File: src/rtl/sysop_pkg.sv
// sysop_pkg: shared definitions for the system-instruction issue unit.
//   - 8-bit system opcodes exchanged with the BIOS
//   - issue FSM state encoding
//   - opcode classifiers (known opcode, opcode that returns BIOS data)
package sysop_pkg;

    localparam logic [7:0] OP_NOP        = 8'h00;
    localparam logic [7:0] OP_HALT       = 8'h01;
    localparam logic [7:0] OP_SETPC      = 8'h03;
    localparam logic [7:0] OP_GETTIME    = 8'hB0;
    localparam logic [7:0] OP_LOCK       = 8'hB1;
    localparam logic [7:0] OP_RELEASE    = 8'hB2;
    localparam logic [7:0] OP_GETQUANTUM = 8'hB3;
    localparam logic [7:0] OP_SETQUANTUM = 8'hB4;
    localparam logic [7:0] OP_BIOSINT    = 8'hB5;

    typedef enum logic [1:0] {
        ST_IDLE      = 2'd0,
        ST_ISSUE     = 2'd1,
        ST_WAIT_INFO = 2'd2,
        ST_SWITCH    = 2'd3
    } state_e;

    // Opcodes that wait one extra cycle for bios_info.
    function automatic logic returns_data(input logic [7:0] op);
        return (op == OP_GETTIME) || (op == OP_GETQUANTUM);
    endfunction

    // Opcodes that are forwarded to the BIOS. NOP is not a system instruction.
    function automatic logic is_known(input logic [7:0] op);
        logic known;
        case (op)
            OP_HALT, OP_SETPC, OP_GETTIME, OP_LOCK, OP_RELEASE,
            OP_GETQUANTUM, OP_SETQUANTUM, OP_BIOSINT: known = 1'b1;
            default:                                  known = 1'b0;
        endcase
        return known;
    endfunction

endpackage

File: src/rtl/sysop_issue_unit_ctl_edge_detect.sv
// ctl_edge_detect: registered copy of the BIOS control level with rise/fall
// detection. While hold_i is high the registered copy is frozen, so an edge
// that arrives while the issue FSM is busy stays visible until it is idle.
// Ports:
//   clk, reset  - clock, synchronous active-high reset (copy resets to 1)
//   ctl_i       - live control level
//   hold_i      - freeze the registered copy (defer edge)
//   rise_o      - ctl_i=1 while copy=0
//   fall_o      - ctl_i=0 while copy=1
module ctl_edge_detect (
    input  logic clk,
    input  logic reset,
    input  logic ctl_i,
    input  logic hold_i,
    output logic rise_o,
    output logic fall_o
);

    logic ctl_q;
    logic ctl_d;

    // Next value of the registered control level.
    always_comb begin
        ctl_d = ctl_q;
        if (hold_i) begin
            ctl_d = ctl_q;
        end else begin
            ctl_d = ctl_i;
        end
    end

    // Control level register; resets to BIOS mode so no edge is seen at start.
    always_ff @(posedge clk) begin
        if (reset) begin
            ctl_q <= 1'b1;
        end else begin
            ctl_q <= ctl_d;
        end
    end

    assign rise_o = ctl_i & ~ctl_q;
    assign fall_o = ~ctl_i & ctl_q;

endmodule

File: src/rtl/sysop_issue_unit.sv
// sysop_issue_unit: turns decoded system instructions into one-cycle
// opcode/info transactions toward the BIOS, returns BIOS data to the register
// file and switches the fetch PC between BIOS code and the user process on
// edges of the BIOS control level.
// All outputs are registered: a strobe decided in cycle N is visible in N+1.
// Ports:
//   clk, reset                       - clock, synchronous active-high reset
//   inst_valid/opcode/operand        - system instruction from decode
//   inst_ready                       - instruction retired
//   processor_opcode_operation/info  - transaction to the BIOS (NOP when idle)
//   done_inst                        - instruction boundary flag
//   controll, write_process_pc       - BIOS control level, SETPC confirm
//   bios_info                        - BIOS return data
//   pc_cur / pc_load / pc_next       - fetch PC interface
//   result_we / result_data          - register-file write
//   bios_mode                        - current mode (1 = BIOS)
module sysop_issue_unit
    import sysop_pkg::*;
#(
    parameter int unsigned        DATA_W     = 32,
    parameter logic [DATA_W-1:0]  BIOS_ENTRY = {DATA_W{1'b0}}
) (
    input  logic              clk,
    input  logic              reset,
    input  logic              inst_valid,
    input  logic [7:0]        inst_opcode,
    input  logic [DATA_W-1:0] inst_operand,
    output logic              inst_ready,
    output logic [7:0]        processor_opcode_operation,
    output logic [DATA_W-1:0] processor_info,
    output logic              done_inst,
    input  logic              controll,
    input  logic              write_process_pc,
    input  logic [DATA_W-1:0] bios_info,
    input  logic [DATA_W-1:0] pc_cur,
    output logic              pc_load,
    output logic [DATA_W-1:0] pc_next,
    output logic              result_we,
    output logic [DATA_W-1:0] result_data,
    output logic              bios_mode
);

    state_e              state_q, state_d;
    logic [7:0]          opcode_q, opcode_d;
    logic [DATA_W-1:0]   info_q, info_d;
    logic                ready_q, ready_d;
    logic                done_q, done_d;
    logic                pc_load_q, pc_load_d;
    logic [DATA_W-1:0]   pc_next_q, pc_next_d;
    logic                we_q, we_d;
    logic [DATA_W-1:0]   rdata_q, rdata_d;
    logic [DATA_W-1:0]   saved_pc_q, saved_pc_d;
    logic                mode_q, mode_d;
    logic                setpc_pend_q, setpc_pend_d;
    logic                ctl_rise_s, ctl_fall_s;
    logic                setpc_wr_s;

    ctl_edge_detect u_edge (
        .clk    (clk),
        .reset  (reset),
        .ctl_i  (controll),
        .hold_i (state_q != ST_IDLE),
        .rise_o (ctl_rise_s),
        .fall_o (ctl_fall_s)
    );

    // SETPC confirmation only counts in the single cycle after a SETPC issue.
    assign setpc_wr_s = write_process_pc & setpc_pend_q;

    // Next-state and next-output logic of the issue FSM.
    always_comb begin
        state_d      = state_q;
        opcode_d     = opcode_q;
        info_d       = info_q;
        ready_d      = 1'b0;
        done_d       = 1'b1;
        pc_load_d    = 1'b0;
        pc_next_d    = pc_next_q;
        we_d         = 1'b0;
        rdata_d      = rdata_q;
        saved_pc_d   = saved_pc_q;
        mode_d       = mode_q;
        setpc_pend_d = 1'b0;

        if (setpc_wr_s) begin
            saved_pc_d = info_q;
        end else begin
            saved_pc_d = saved_pc_q;
        end

        case (state_q)
            ST_IDLE: begin
                // Control edges win over a new instruction; decode retries.
                if (ctl_rise_s) begin
                    if (!setpc_wr_s) begin
                        saved_pc_d = pc_cur;
                    end else begin
                        saved_pc_d = info_q;
                    end
                    pc_next_d = BIOS_ENTRY;
                    pc_load_d = 1'b1;
                    mode_d    = 1'b1;
                    done_d    = 1'b0;
                    state_d   = ST_SWITCH;
                end else if (ctl_fall_s) begin
                    // A PC written this very cycle is restored (bypass).
                    pc_next_d = setpc_wr_s ? info_q : saved_pc_q;
                    pc_load_d = 1'b1;
                    mode_d    = 1'b0;
                    done_d    = 1'b0;
                    state_d   = ST_SWITCH;
                end else if (inst_valid) begin
                    if (is_known(inst_opcode)) begin
                        opcode_d = inst_opcode;
                        info_d   = inst_operand;
                        state_d  = ST_ISSUE;
                    end else begin
                        ready_d = 1'b1;
                    end
                end else begin
                    state_d = ST_IDLE;
                end
            end
            ST_ISSUE: begin
                opcode_d = OP_NOP;
                if (returns_data(opcode_q)) begin
                    done_d  = 1'b0;
                    state_d = ST_WAIT_INFO;
                end else begin
                    ready_d      = 1'b1;
                    setpc_pend_d = (opcode_q == OP_SETPC);
                    state_d      = ST_IDLE;
                end
            end
            ST_WAIT_INFO: begin
                rdata_d = bios_info;
                we_d    = 1'b1;
                ready_d = 1'b1;
                state_d = ST_IDLE;
            end
            ST_SWITCH: begin
                opcode_d = OP_NOP;
                state_d  = ST_IDLE;
            end
            default: begin
                opcode_d = OP_NOP;
                state_d  = ST_IDLE;
            end
        endcase
    end

    // State and output registers.
    always_ff @(posedge clk) begin
        if (reset) begin
            state_q      <= ST_IDLE;
            opcode_q     <= OP_NOP;
            info_q       <= {DATA_W{1'b0}};
            ready_q      <= 1'b0;
            done_q       <= 1'b1;
            pc_load_q    <= 1'b0;
            pc_next_q    <= {DATA_W{1'b0}};
            we_q         <= 1'b0;
            rdata_q      <= {DATA_W{1'b0}};
            saved_pc_q   <= {DATA_W{1'b0}};
            mode_q       <= 1'b1;
            setpc_pend_q <= 1'b0;
        end else begin
            state_q      <= state_d;
            opcode_q     <= opcode_d;
            info_q       <= info_d;
            ready_q      <= ready_d;
            done_q       <= done_d;
            pc_load_q    <= pc_load_d;
            pc_next_q    <= pc_next_d;
            we_q         <= we_d;
            rdata_q      <= rdata_d;
            saved_pc_q   <= saved_pc_d;
            mode_q       <= mode_d;
            setpc_pend_q <= setpc_pend_d;
        end
    end

    assign processor_opcode_operation = opcode_q;
    assign processor_info             = info_q;
    assign inst_ready                 = ready_q;
    assign done_inst                  = done_q;
    assign pc_load                    = pc_load_q;
    assign pc_next                    = pc_next_q;
    assign result_we                  = we_q;
    assign result_data                = rdata_q;
    assign bios_mode                  = mode_q;

endmodule

File: config.mk
export PLATFORM = ihp-sg13g2
export DESIGN_NAME = sysop_issue_unit
export DESIGN_NICKNAME = d
export VERILOG_FILES = /design/src/rtl/sysop_pkg.sv /design/src/rtl/sysop_issue_unit_ctl_edge_detect.sv /design/src/rtl/sysop_issue_unit.sv
export SDC_FILE = /design/constraint.sdc
export NUM_CORES = 1
export LEC_CHECK = 0
export ABC_AREA = 1
export BUFFER_PORTS_ARGS = -buffer_cell sg13g2_buf_1
export CAP_MARGIN = 20
export CORE_ASPECT_RATIO = 1.5
export CORE_MARGIN = 22
export CORE_UTILIZATION = 50
export CTS_BUF_LIST = sg13g2_buf_4 sg13g2_buf_8
export DETAILED_ROUTE_END_ITERATION = 6
export GPL_TIMING_DRIVEN = 0
export PLACE_DENSITY = 0.79
export SYNTH_ARGS = -nofsm -noshare
export SYNTH_HDL_FRONTEND = slang
export SYNTH_SLANG_ARGS = --single-unit
File: constraint.sdc
create_clock -name clk -period 1.9 [get_ports clk]
set_input_delay 0.285 -clock clk [delete_from_list [all_inputs] [get_ports clk]]
set_output_delay 0.285 -clock clk [all_outputs]
set_load 0.1 [all_outputs]
* After elaboration in Yosys (flattened, before gate mapping)
Cells that the tools add are included.
** Storage, ports and cells
- Register bits after elaboration :: 145
- Input bits :: 109
- Logic and storage cells :: 90
** Operators by class
- Muxes and demuxes :: 36
- Reductions and logical operators :: 13
- Bitwise logic cells :: 9
- Eq/ne operators :: 19
** Operator list (count)
- $mux 32 :: 6
- $eq 8x8->1 const B :: 8
- $mux 8 :: 4
- $mux 1 :: 17
- $eq 8x2->1 const B :: 2
- $pmux 8 s2 :: 1
- $mux 2 :: 5
- $reduce_and 5->1 :: 2
- $eq 8x1->1 const B :: 1
- $ne 2x2->1 const B :: 4
- $reduce_or 8->1 :: 1
- $not 1->1 :: 6
- $pmux 2 s3 :: 1
- $reduce_bool 2->1 :: 3
- $reduce_or 2->1 :: 3
- $ne 5x5->1 const B :: 1
- $eq 2x2->1 const B :: 2
- $and 1x1->1 :: 3
- $pmux 1 s3 :: 1
- $reduce_or 3->1 :: 1
- $eq 2x1->1 const B :: 1
- $logic_not 2->1 :: 1
- $pmux 1 s2 :: 1
- $reduce_and 2->1 :: 1
- $logic_or 1x1->1 :: 1

* Longest topological paths before layout
Gate-level depths: netlist of run 1.
- Depth after elaboration :: 12
- Mapped depth :: 10

* Cells and area by module
From an unflattened synthesis of run 1, not the netlist that was laid out.
** Unflattened totals
- Cells, all modules :: 727
- Area total of the unflattened synthesis :: 12385.1 sq um
** Modules (own cells, without submodules)
- sysop_issue_unit :: area each 12270.8 sq um, cells an instance 718, times used 1, sequential area each 7054.4 sq um
- ctl_edge_detect :: area each 114.3 sq um, cells an instance 9, times used 1, sequential area each 49.0 sq um

* Worst setup path after synthesis of run 1
Ideal clock, no wire load.
- Kind :: in2reg
- Start point :: input port inst_opcode[1]
- End point :: register info_q[11], in the netlist processor_info[11]
- Setup time :: 0.126 ns
- Stages :: 10
- Data required time :: 1.774 ns
- Arrival :: 0.952 ns
- Path slack :: 0.822 ns
- Buffers on the path :: 2
- Cell sequence :: inv_1 -> nand2_1 -> nand2_1 -> nand3_1 -> nor2_1 -> buf_1 -> nand2_2 -> buf_2 -> nand2_1 -> a21oi_1
** On the way
- Cells in the longest elaborated chain, start to end :: 8
** RTL lines
- start, declared :: line sysop_issue_unit.sv:26 : input logic [7:0] inst_opcode,
- $eq 8x1->1 (tied with other cells) :: line sysop_pkg.sv:32 : case (op)
- $reduce_or 8->1 * :: line sysop_pkg.sv:32
- $mux 1 * :: line sysop_pkg.sv:32
- $mux 1 * :: line sysop_issue_unit.sv:112 : end else if (inst_valid) begin
- $mux 1 * :: line sysop_issue_unit.sv:105 : end else if (ctl_fall_s) begin
- $mux 1 * :: line sysop_issue_unit.sv:94 : if (ctl_rise_s) begin
- $mux 1 * :: line sysop_issue_unit.sv:91 : case (state_q)
- $reduce_and 5->1 (no line) *
- end signal, assigned :: line sysop_issue_unit.sv:157 : info_q <= {DATA_W{1'b0}};
- end signal, assigned :: line sysop_issue_unit.sv:170 : info_q <= info_d;
- end, declared :: line sysop_issue_unit.sv:45 : logic [DATA_W-1:0] info_q, info_d;
Mark *: on every way between the ends. The rest lies on a longest branch, timed or not. The select of a mux whose other input is x is not followed.
A chain may end at the register's enable or synchronous reset.

* Worst setup path after layout of run 1
- Start point :: register setpc_pend_q
- End point :: register pc_next_q[29], in the netlist pc_next[29]
** On the way
- Cells in the longest elaborated chain, start to end :: 4
** RTL lines
- start, declared :: line sysop_issue_unit.sv:54 : logic setpc_pend_q, setpc_pend_d;
- start signal, assigned :: line sysop_issue_unit.sv:179 : setpc_pend_q <= setpc_pend_d;
- $and 1x1->1 :: line sysop_issue_unit.sv:68 : assign setpc_wr_s = write_process_pc & setpc_pend_q;
- $mux 32 :: line sysop_issue_unit.sv:107 : pc_next_d = setpc_wr_s ? info_q : saved_pc_q;
- $mux 32 :: line sysop_issue_unit.sv:105
- $mux 32 :: line sysop_issue_unit.sv:94
- end signal, assigned :: line sysop_issue_unit.sv:161 : pc_next_q <= {DATA_W{1'b0}};
- end signal, assigned :: line sysop_issue_unit.sv:174 : pc_next_q <= pc_next_d;
- end, declared :: line sysop_issue_unit.sv:49 : logic [DATA_W-1:0] pc_next_q, pc_next_d;
No other way between the ends. The select of a mux whose other input is x is not followed.

==> reports/qor.yml, run 1 <==
synth:
  ys.flop_type: "dfrbpq_1"
  synth_top_cell_by_area: "dfrbpq_1"
  yosys-top-cells-count: "dfrbpq_1, a21oi_1, nand2_1"
  yosys-top-cells-area: "dfrbpq_1, a21oi_1, nand2_1"
  synthCells: 719
  synthMostInstantiatedCell: "dfrbpq_1"
  netlist.area_leader.share_pct: 58.5
  syn_area_um2: 12100
  avgSynthCellArea_um2: 16.9
  yosysWarnings: 1
  synth.distinct_cells: 26
  yosys_register_bits: 145
  ys_seq_area_share_pct: 58.5
critical_path:
  arrival_ns: 1.91
  path_cells: "nand2_2 -> buf_1 -> inv_1 -> buf_2 -> buf_1 -> buf_2 -> buf_1 -> a21o_1 -> a22oi_1 -> nor2_1"
  cp.required_ns: 2.08
  cpPeakStageDelay_ns: 0.22
  critPathBufInv: 6
  critPathMaxFanout: 8
  worst_setup_path_end_kind: "flip-flop"
  cp_top_family: "buffers and inverters"
  critPathKind: "flip-flop to flip-flop"
  crit_top_cell: "buf_1"
  start_kind: "flip-flop"
  cp_slowest_cell: "buf_1"
pwr:
  p_sw_w: 0.00267
  leakage_nw: 549
  p_comb_share_pct: 20.6
  p_clk_share_pct: 30.5
  peakVddDrop_v: 0.0207
  seqPwrFrac_pct: 48.9
  p_int_w: 0.00689
  p_sw_share_pct: 27.9
  power_density_nw_per_um2: 584
timing:
  finalHoldViolations: 0
  drv_fanout: 1
  finalClockSkew_ns: 0.00789
  relSlewSlack_pct: 81.5
  drv_slew: 0
  fmax_mhz: 576
  tightest_slew_ns: 0.464
  layout_setup_ws_ns: 0.164
  finalSetupTns_ns: 0
  setup_violations: 0
  rsz0062_at_grt: "false"
  fin_crit_ns: 1.74
  fin_crit_sh_pct: 91.4
die:
  initial_core_util_pct: 50.7
  nWellTaps: 0
  die_h_um: 235
  die_w_um: 171
  core_area_um2: 24000
  row_count: 50
  pin_count: 218
  die_area_um2: 40200
final_layout:
  drive_gt1_share_pct: 7.52
  multi_input_area_um2: 4140
  register_area_um2: 7100
  n_fill_cell: 1216
  nets: 1293
  num_antenna_cells: 0
  synthToLayoutAreaGrowth_pct: 35.0
clock_tree:
  cts_made_buffers: 49
  clkTransAtPathRegs_ns: 0.03
  cts_buffer_depth: 3
  cts_setup_buffers: 0
  cts-root-buf: "buf_8"
  clk_latency_ns: 0.30
  hold_buffers: 0
  cts_resized: 0
  htree_levels: 5
  cts_tree: "done"
  tritoncts_num_sinks: 145
global_routing:
  grt_max_degree: 17
  first_global_vias: 6503
  track_usage_pct: 11.2
  overflow: 0
  grt_pass1_wl_um: 49200
  antenna_found_initial: 0
detailed_routing:
  drcViolationCount: 0
  post_drt_wl_per_cell_um: 27.8
  ant_nets: 0
  drtIter0Drc: 405
  first_pass_iters: 5
  num_vias: 6561
  wirelength_um: 33300
  viasPerCell: 5.48
outcome:
  outcome: "finished with violations"
  failed_checks: "max-fanout violations"
place:
  numPortBuffers: 217
  gp_congestion: 0.600
  pre_cts_slack_ns: 0.0220
  dp_hpwl_um: 27100
min_path:
  hold_class: "input port to flip-flop"
job:
  drv_cap: 0
final cells by class:
cell class              count  share of cell area, %
repair buffers            270                   12.0
flip-flops and latches    145                   43.4
multi-input cells         456                   25.3
inverters                  62                   2.16
tie cells                 145                   6.43
clock inverters            15                  0.499
clock buffers              49                   7.06
plain buffers              55                   3.25
per-layer routing:
metal   vias up  global-route usage, %  wire length, µm
Metal4        4                  0.404             2040
Metal2     2945                   30.1            17500
Metal1     3351                      -                -
Metal3      261                   16.0            13700
Metal5        -                      0               20
registers in the layout (all words and copies together), names as in the netlist:
signal and cells:
u_edge.ctl_q 1, pc_next 32, result_data 32, inst_ready 1, processor_info 32, processor_opcode_operation 8
state_q 2, result_we 1, setpc_pend_q 1, saved_pc_q 32, bios_mode 1, done_inst 1
pc_load 1
worst paths after layout:
check | startpoint | endpoint | slack (ns) | cells past startpoint
min | bios_info[26] | result_data[26]$_SDFFE_PP0P_ | 0.14 | 3
max | setpc_pend_q$_SDFF_PP0_ | pc_next[29]$_SDFFE_PP0P_ | 0.16 | 10
max reg2reg | setpc_pend_q$_SDFF_PP0_ | pc_next[29]$_SDFFE_PP0P_ | 0.16 | 10
min reg2reg | processor_opcode_operation[3]$_SDFFE_PP0P_ | processor_opcode_operation[3]$_SDFFE_PP0P_ | 0.29 | 2
tightest hold or removal path: stages:
cell and delay, ns:
buf_1 0.05, inv_1 0.03, a21oi_1 0.04
cell families after synthesis:
group | Yosys count | synth area share, %
buffers and inverters | 117 | 7.30
and+or+nand+nor | 226 | 15.3
other | 1 | 0.0598
AOI/OAI and AO/OA | 228 | 18.6
xor gates and xnor gates | 2 | 0.239
DFF | 145 | 58.5
power groups by stage:
| stage | Combinational (W) | Clock [W] | Sequential [W] |
|---|---|---|---|
| 6_report | 0.00197 | 0.00292 | 0.00468 |
| 5_1_grt | 0.00210 | 0.00308 | 0.00470 |
| 4_1_cts | 0.00197 | 0.00293 | 0.00468 |
| 3_5_place_dp | 0.00196 | 0 | 0.00471 |
| 3_3_place_gp | 0.00184 | 0 | 0.00470 |
| 2_1_floorplan | 0.000610 | 0 | 0.00552 |
cells in the final DEF (no fill, tap or decap), drive strengths merged, types with 2 or more instances in the layout:
| master | count |
|---|---|
| nor2b | 21 |
| a21oi | 102 |
| xnor2 | 2 |
| a22oi | 52 |
| nand3 | 44 |
| dfrbpq | 145 |
| nand2 | 101 |
| nor3 | 7 |
| inv | 77 |
| tiehi | 145 |
| buf | 373 |
| nor2 | 47 |
| o21ai | 48 |
| nand4 | 3 |
| a21o | 26 |
metrics by stage:
| stage | cells | hold slack (ns) | total power [W] | area [µm²] | utilization (%) |
|---|---|---|---|---|---|
| floorplan | 863 | 0.331 | 0.00613 | 13200 | - |
| global placement | 1080 | 0.281 | 0.00654 | 14800 | 61.6 |
| detailed placement | 1133 | 0.278 | 0.00667 | 15100 | 63.2 |
| CTS | 1197 | 0.125 | 0.00957 | 16400 | 68.4 |
| global route | 1197 | 0.114 | 0.00987 | 16400 | 68.4 |
| finish | 1197 | 0.142 | 0.00956 | 16400 | 68.4 |
Note: power is estimated with default switching activity, not from simulation.
==> run 2: changes to the inputs <==
- PLACE_DENSITY: 0.79 -> unset
- PLACE_DENSITY_LB_ADDON: unset -> 0.12
- SLEW_MARGIN: unset -> 10
==> reports/qor.yml, run 2 (same netlist as run 1, synthesis figures left out) <==
clock_tree:
  clk_latency_ns: 0.31  # about the same
  cts_tree: "done"
  cts-root-buf: "buf_8"
  clkTransAtPathRegs_ns: 0.02  # about the same
  cts_buffer_depth: 3  # unchanged
  cts_setup_buffers: 0  # unchanged
  tritoncts_num_sinks: 145  # unchanged
  cts_resized: 0  # unchanged
  htree_levels: 5  # unchanged
  cts_made_buffers: 49  # unchanged
  hold_buffers: 0  # unchanged
critical_path:
  path_cells: "nand2_2 -> buf_1 -> inv_1 -> buf_2 -> buf_1 -> buf_2 -> buf_1 -> a21o_1 -> a22oi_1 -> nor2_1"
  critPathMaxFanout: 8  # unchanged
  arrival_ns: 1.89  # -0.02 ns
  worst_setup_path_end_kind: "flip-flop"
  start_kind: "flip-flop"
  cp.required_ns: 2.08  # about the same
  cpPeakStageDelay_ns: 0.22  # about the same
  cp_top_family: "buffers and inverters"
  crit_top_cell: "buf_1"
  critPathKind: "flip-flop to flip-flop"
  cp_slowest_cell: "buf_1"
  r2r_slack_ns: 0.19  # +0.03 ns
  critPathBufInv: 6  # unchanged
die:
  row_count: 50  # unchanged
  initial_core_util_pct: 50.7  # unchanged
  die_w_um: 171  # unchanged
  die_area_um2: 40200  # unchanged
  pin_count: 218  # unchanged
  core_area_um2: 24000  # unchanged
  nWellTaps: 0  # unchanged
  die_h_um: 235  # unchanged
final_layout:
  mostFrequentLayoutCell: "buf_1"
  num_antenna_cells: 0  # unchanged
  synthToLayoutAreaGrowth_pct: 35.0  # unchanged
  final_cell_mix: "buf_1, dfrbpq_1, tiehi"
  n_fill_cell: 1233  # +1.4%
  nets: 1293  # unchanged
  drive_gt1_share_pct: 7.52  # unchanged
pwr:
  power_density_nw_per_um2: 583  # about the same
  leakage_nw: 546  # -0.65%
  peakVddDrop_v: 0.0144  # -30%
timing:
  finalClockSkew_ns: 0.00900  # +0.00111 ns
  finalSetupTns_ns: 0  # unchanged
  rsz0062_at_grt: "false"
  drv_slew: 0  # unchanged
  fin_crit_sh_pct: 89.9  # -1.5 points
  tightest_slew_ns: 0.472  # +0.00768 ns
  fmax_mhz: 585  # +1.6%
  setup_violations: 0  # unchanged
  finalHoldViolations: 0  # unchanged
  layout_setup_ws_ns: 0.192  # +0.0278 ns
  drv_fanout: 1  # unchanged
  relSlewSlack_pct: 81.2  # -0.31 points
  fin_crit_ns: 1.71  # -0.0278 ns
job:
  drv_cap: 0  # unchanged
detailed_routing:
  drcViolationCount: 0  # unchanged
  first_pass_iters: 4  # -1
  viasPerCell: 5.37  # -2.0%
  ant_nets: 0  # unchanged
  drtIter0Drc: 319  # -21%
  post_drt_wl_per_cell_um: 27.1  # -2.4%
  num_vias: 6429  # -2.0%
  wirelength_um: 32500  # -2.4%
global_routing:
  first_global_vias: 6422  # -1.2%
  grt_max_degree: 17  # unchanged
  antenna_found_initial: 0  # unchanged
  track_usage_pct: 11.0  # -0.25 points
  overflow: 0  # unchanged
  grt_pass1_wl_um: 48000  # -2.5%
outcome:
  outcome: "finished with violations"
  failed_checks: "max-fanout violations"
min_path:
  hold_class: "input port to flip-flop"
place:
  gp_congestion: 0.587  # -2.1%
  dp_hpwl_um: 26500  # -2.1%
  numPortBuffers: 217  # unchanged
  pre_cts_slack_ns: 0.0367  # +0.0147 ns
run 2: cell counts in the layout (fill, tap and decap cells not counted):
Identical to the previous run, type by type.
run 2: worst paths after layout:
check / from / to / cells past startpoint
max: setpc_pend_q$_SDFF_PP0_ / pc_next[14]$_SDFFE_PP0P_ / 10
min: bios_info[7] / result_data[7]$_SDFFE_PP0P_ / 3
min reg2reg: processor_info[9]$_SDFFE_PP0P_ / processor_info[9]$_SDFFE_PP0P_ / 2
max reg2reg: setpc_pend_q$_SDFF_PP0_ / pc_next[14]$_SDFFE_PP0P_ / 10
run 2: worst register-to-register path, stage delays in order (launching register included):
cell and delay (ns):
dfrbpq_1 0.18, nand2_2 0.08, buf_1 0.18, inv_1 0.12, buf_2 0.13, buf_1 0.22, buf_2 0.16, buf_1 0.21
a21o_1 0.17, a22oi_1 0.07, nor2_1 0.06
run 2: stage by stage:
step | instances | util (%) | cell area, µm² | power, W | hold WS (ns)
2_1_floorplan | 863 | - | 13200 | 0.00613 | 0.331
3_3_place_gp | 1080 | 61.6 | 14800 | 0.00655 | 0.295
3_5_place_dp | 1133 | 63.2 | 15100 | 0.00667 | 0.304
4_1_cts | 1197 | 68.4 | 16400 | 0.00957 | 0.121
5_1_grt | 1197 | 68.4 | 16400 | 0.00986 | 0.0996
6_report | 1197 | 68.4 | 16400 | 0.00956 | 0.136
run 2: power by group:
part / switching [W] / internal (W)
clock: 0.00101 / 0.00191
sequential: 0.0000979 / 0.00457
combinational: 0.00156 / 0.000405
total: 0.00267 / 0.00689
run 2: routing by layer:
metal	share of wire [%]	track usage, %	wire, µm
Metal5	0.012	0	4
Metal4	4.3	0.348	1410
Metal3	42	16.2	13700
Metal2	53	28.8	17300
run 2: area by class of cell:
| cell class | instances | area [µm²] | area share [%] |
|---|---|---|---|
| flip-flops and latches | 145 | 7100 | 43.4 |
| plain buffers | 55 | 532 | 3.25 |
| clock buffers | 49 | 1160 | 7.06 |
| clock inverters | 15 | 81.6 | 0.499 |
| tie cells | 145 | 1050 | 6.43 |
| inverters | 62 | 354 | 2.16 |
| multi-input cells | 456 | 4140 | 25.3 |
| repair buffers | 270 | 1960 | 12.0 |
==> run 3: changes to the inputs <==
- BUFFER_PORTS_ARGS: -buffer_cell sg13g2_buf_1 -> -buffer_cell sg13g2_buf_2
- clock period: 1.9 -> 2 ns (I/O delays scaled with it)
==> reports/qor.yml, run 3 (same netlist as run 1, synthesis figures left out) <==
min_path:
  hold_path.startpoint: "bios_info[30]"
  hold_class: "input port to flip-flop"
clock_tree:
  cts-root-buf: "buf_8"
  cts_resized: 0  # unchanged
  cts_buffer_depth: 3  # unchanged
  hold_buffers: 0  # unchanged
  cts_tree: "done"
  htree_levels: 5  # unchanged
  clk_latency_ns: 0.30  # about the same
  cts_made_buffers: 49  # unchanged
  tritoncts_num_sinks: 145  # unchanged
  clkTransAtPathRegs_ns: 0.03  # about the same
  cts_setup_buffers: 0  # unchanged
detailed_routing:
  wirelength_um: 32900  # +1.3%
  num_vias: 6399  # -0.47%
  drcViolationCount: 0  # unchanged
  post_drt_wl_per_cell_um: 27.5  # +1.3%
  viasPerCell: 5.35  # -0.47%
  first_pass_iters: 5  # +1
  drtIter0Drc: 361  # +13%
  metal2_length_um: 17800  # +2.5%
  metal3_length_um: 13800  # +0.68%
  ant_nets: 0  # unchanged
  wl_metal4_um: 1310  # -6.8%
final_layout:
  multi_input_area_um2: 4140  # unchanged
  mostFrequentLayoutCell: "buf_2"
  num_antenna_cells: 0  # unchanged
  instances_no_fill: 1197  # unchanged
  nets: 1293  # unchanged
  synthToLayoutAreaGrowth_pct: 38.2
  register_area_um2: 7100  # unchanged
  final_cell_mix: "buf_2, dfrbpq_1, tiehi"
  n_fill_cell: 1219  # -1.1%
  drive_gt1_share_pct: 25.6  # +18 points
global_routing:
  grt_max_degree: 17  # unchanged
  track_usage_pct: 11.0  # +0.017 points
  antenna_found_initial: 0  # unchanged
  overflow: 0  # unchanged
  grt_pass1_wl_um: 48100  # +0.35%
  first_global_vias: 6466  # +0.69%
timing:
  drv_fanout: 1  # unchanged
  fmax_mhz: 596  # +1.8%
  hold_ws_ns: 0.166  # +0.0292 ns
  finalSetupTns_ns: 0  # unchanged
  rsz0062_at_grt: "false"
  relSlewSlack_pct: 84.7  # +3.6 points
  fin_crit_ns: 1.68  # -0.0295 ns
  setup_violations: 0  # unchanged
  tightest_slew_ns: 0.383  # -0.0895 ns
  finalHoldViolations: 0  # unchanged
  fin_crit_sh_pct: 83.9  # -6.0 points
  drv_slew: 0  # unchanged
  finalClockSkew_ns: 0.00930  # +0.000303 ns
die:
  pin_count: 218  # unchanged
  row_count: 50  # unchanged
  nWellTaps: 0  # unchanged
  die_area_um2: 40200  # unchanged
  die_h_um: 235  # unchanged
  die_w_um: 171  # unchanged
  initial_core_util_pct: 50.7  # unchanged
  core_area_um2: 24000  # unchanged
place:
  dp_cells: 1133  # unchanged
  dp_hpwl_um: 27000  # +1.9%
  numPortBuffers: 217  # unchanged
  gp_congestion: 0.588  # +0.12%
critical_path:
  startpoint: "setpc_pend_q$_SDFF_PP0_"
  critPathMaxFanout: 8  # unchanged
  arrival_ns: 1.85  # -0.04 ns
  critPathKind: "flip-flop to flip-flop"
  r2r_start: "setpc_pend_q$_SDFF_PP0_"
  cp.required_ns: 2.18  # +0.10 ns
  start_kind: "flip-flop"
  worst_setup_path_end_kind: "flip-flop"
pwr:
  peakVddDrop_v: 0.0106  # -27%
  power_density_nw_per_um2: 546  # -6.4%
  leakage_nw: 537  # -1.6%
outcome:
  outcome: "finished with violations"
  failed_checks: "max-fanout violations"
job:
  drv_cap: 0  # unchanged
==> run 3: layout make-up <==
| type | count | area share (%) |
|---|---|---|
| Sequential cell | 145 | 42.4 |
| Timing Repair Buffer | 270 | 14.0 |
| Tie cell | 145 | 6.27 |
| Inverter | 62 | 2.11 |
| Buffer | 55 | 3.17 |
| Multi-Input combinational cell | 456 | 24.7 |
| Clock buffer | 49 | 6.89 |
| Clock inverter | 15 | 0.487 |
==> run 3: worst max-delay path, stage by stage, from the launching register on <==
cell and delay, ns:
dfrbpq_1 0.18, nand2_2 0.07, buf_1 0.18, inv_1 0.14, buf_2 0.13, buf_1 0.20
buf_2 0.16, buf_1 0.20, a21o_1 0.16, a22oi_1 0.06, nor2_1 0.07
==> run 3: stage by stage <==
| stage | util, % | instance area, µm² | power (W) | setup WS (ns) |
|---|---|---|---|---|
| 6_report | 70.0 | 16800 | 0.00916 | 0.322 |
| 4_1_cts | 70.0 | 16800 | 0.00917 | 0.339 |
| 3_3_place_gp | 63.3 | 15200 | 0.00630 | 0.547 |
| 5_1_grt | 70.0 | 16800 | 0.00946 | 0.158 |
| 2_1_floorplan | - | 13200 | 0.00582 | 0.907 |
| 3_5_place_dp | 64.9 | 15500 | 0.00642 | 0.179 |
==> run 3: path summary, 6_finish.rpt <==
kind	to	slack (ns)	cells past startpoint
max reg2reg	pc_next[29]$_SDFFE_PP0P_	0.32	10
max	pc_next[29]$_SDFFE_PP0P_	0.32	10
min	result_data[30]$_SDFFE_PP0P_	0.17	3
min reg2reg	processor_opcode_operation[3]$_SDFFE_PP0P_	0.30	2
==> run 3: where the power goes <==
group,total [W],switching (W),internal (W)
logic,0.00194,0.00149,0.000458
clock network,0.00277,0.000961,0.00181
registers,0.00444,0.0000973,0.00435
==> run 3: metal layers <==
layer / vias to the layer above / share of wire, % / global-route usage [%]
Metal2: 2873 / 54 / 28.8
Metal1: 3354 / - / -
Metal4: 0 / 4.0 / 0.471
Metal5: - / 0 / 0
Metal3: 172 / 42 / 16.1
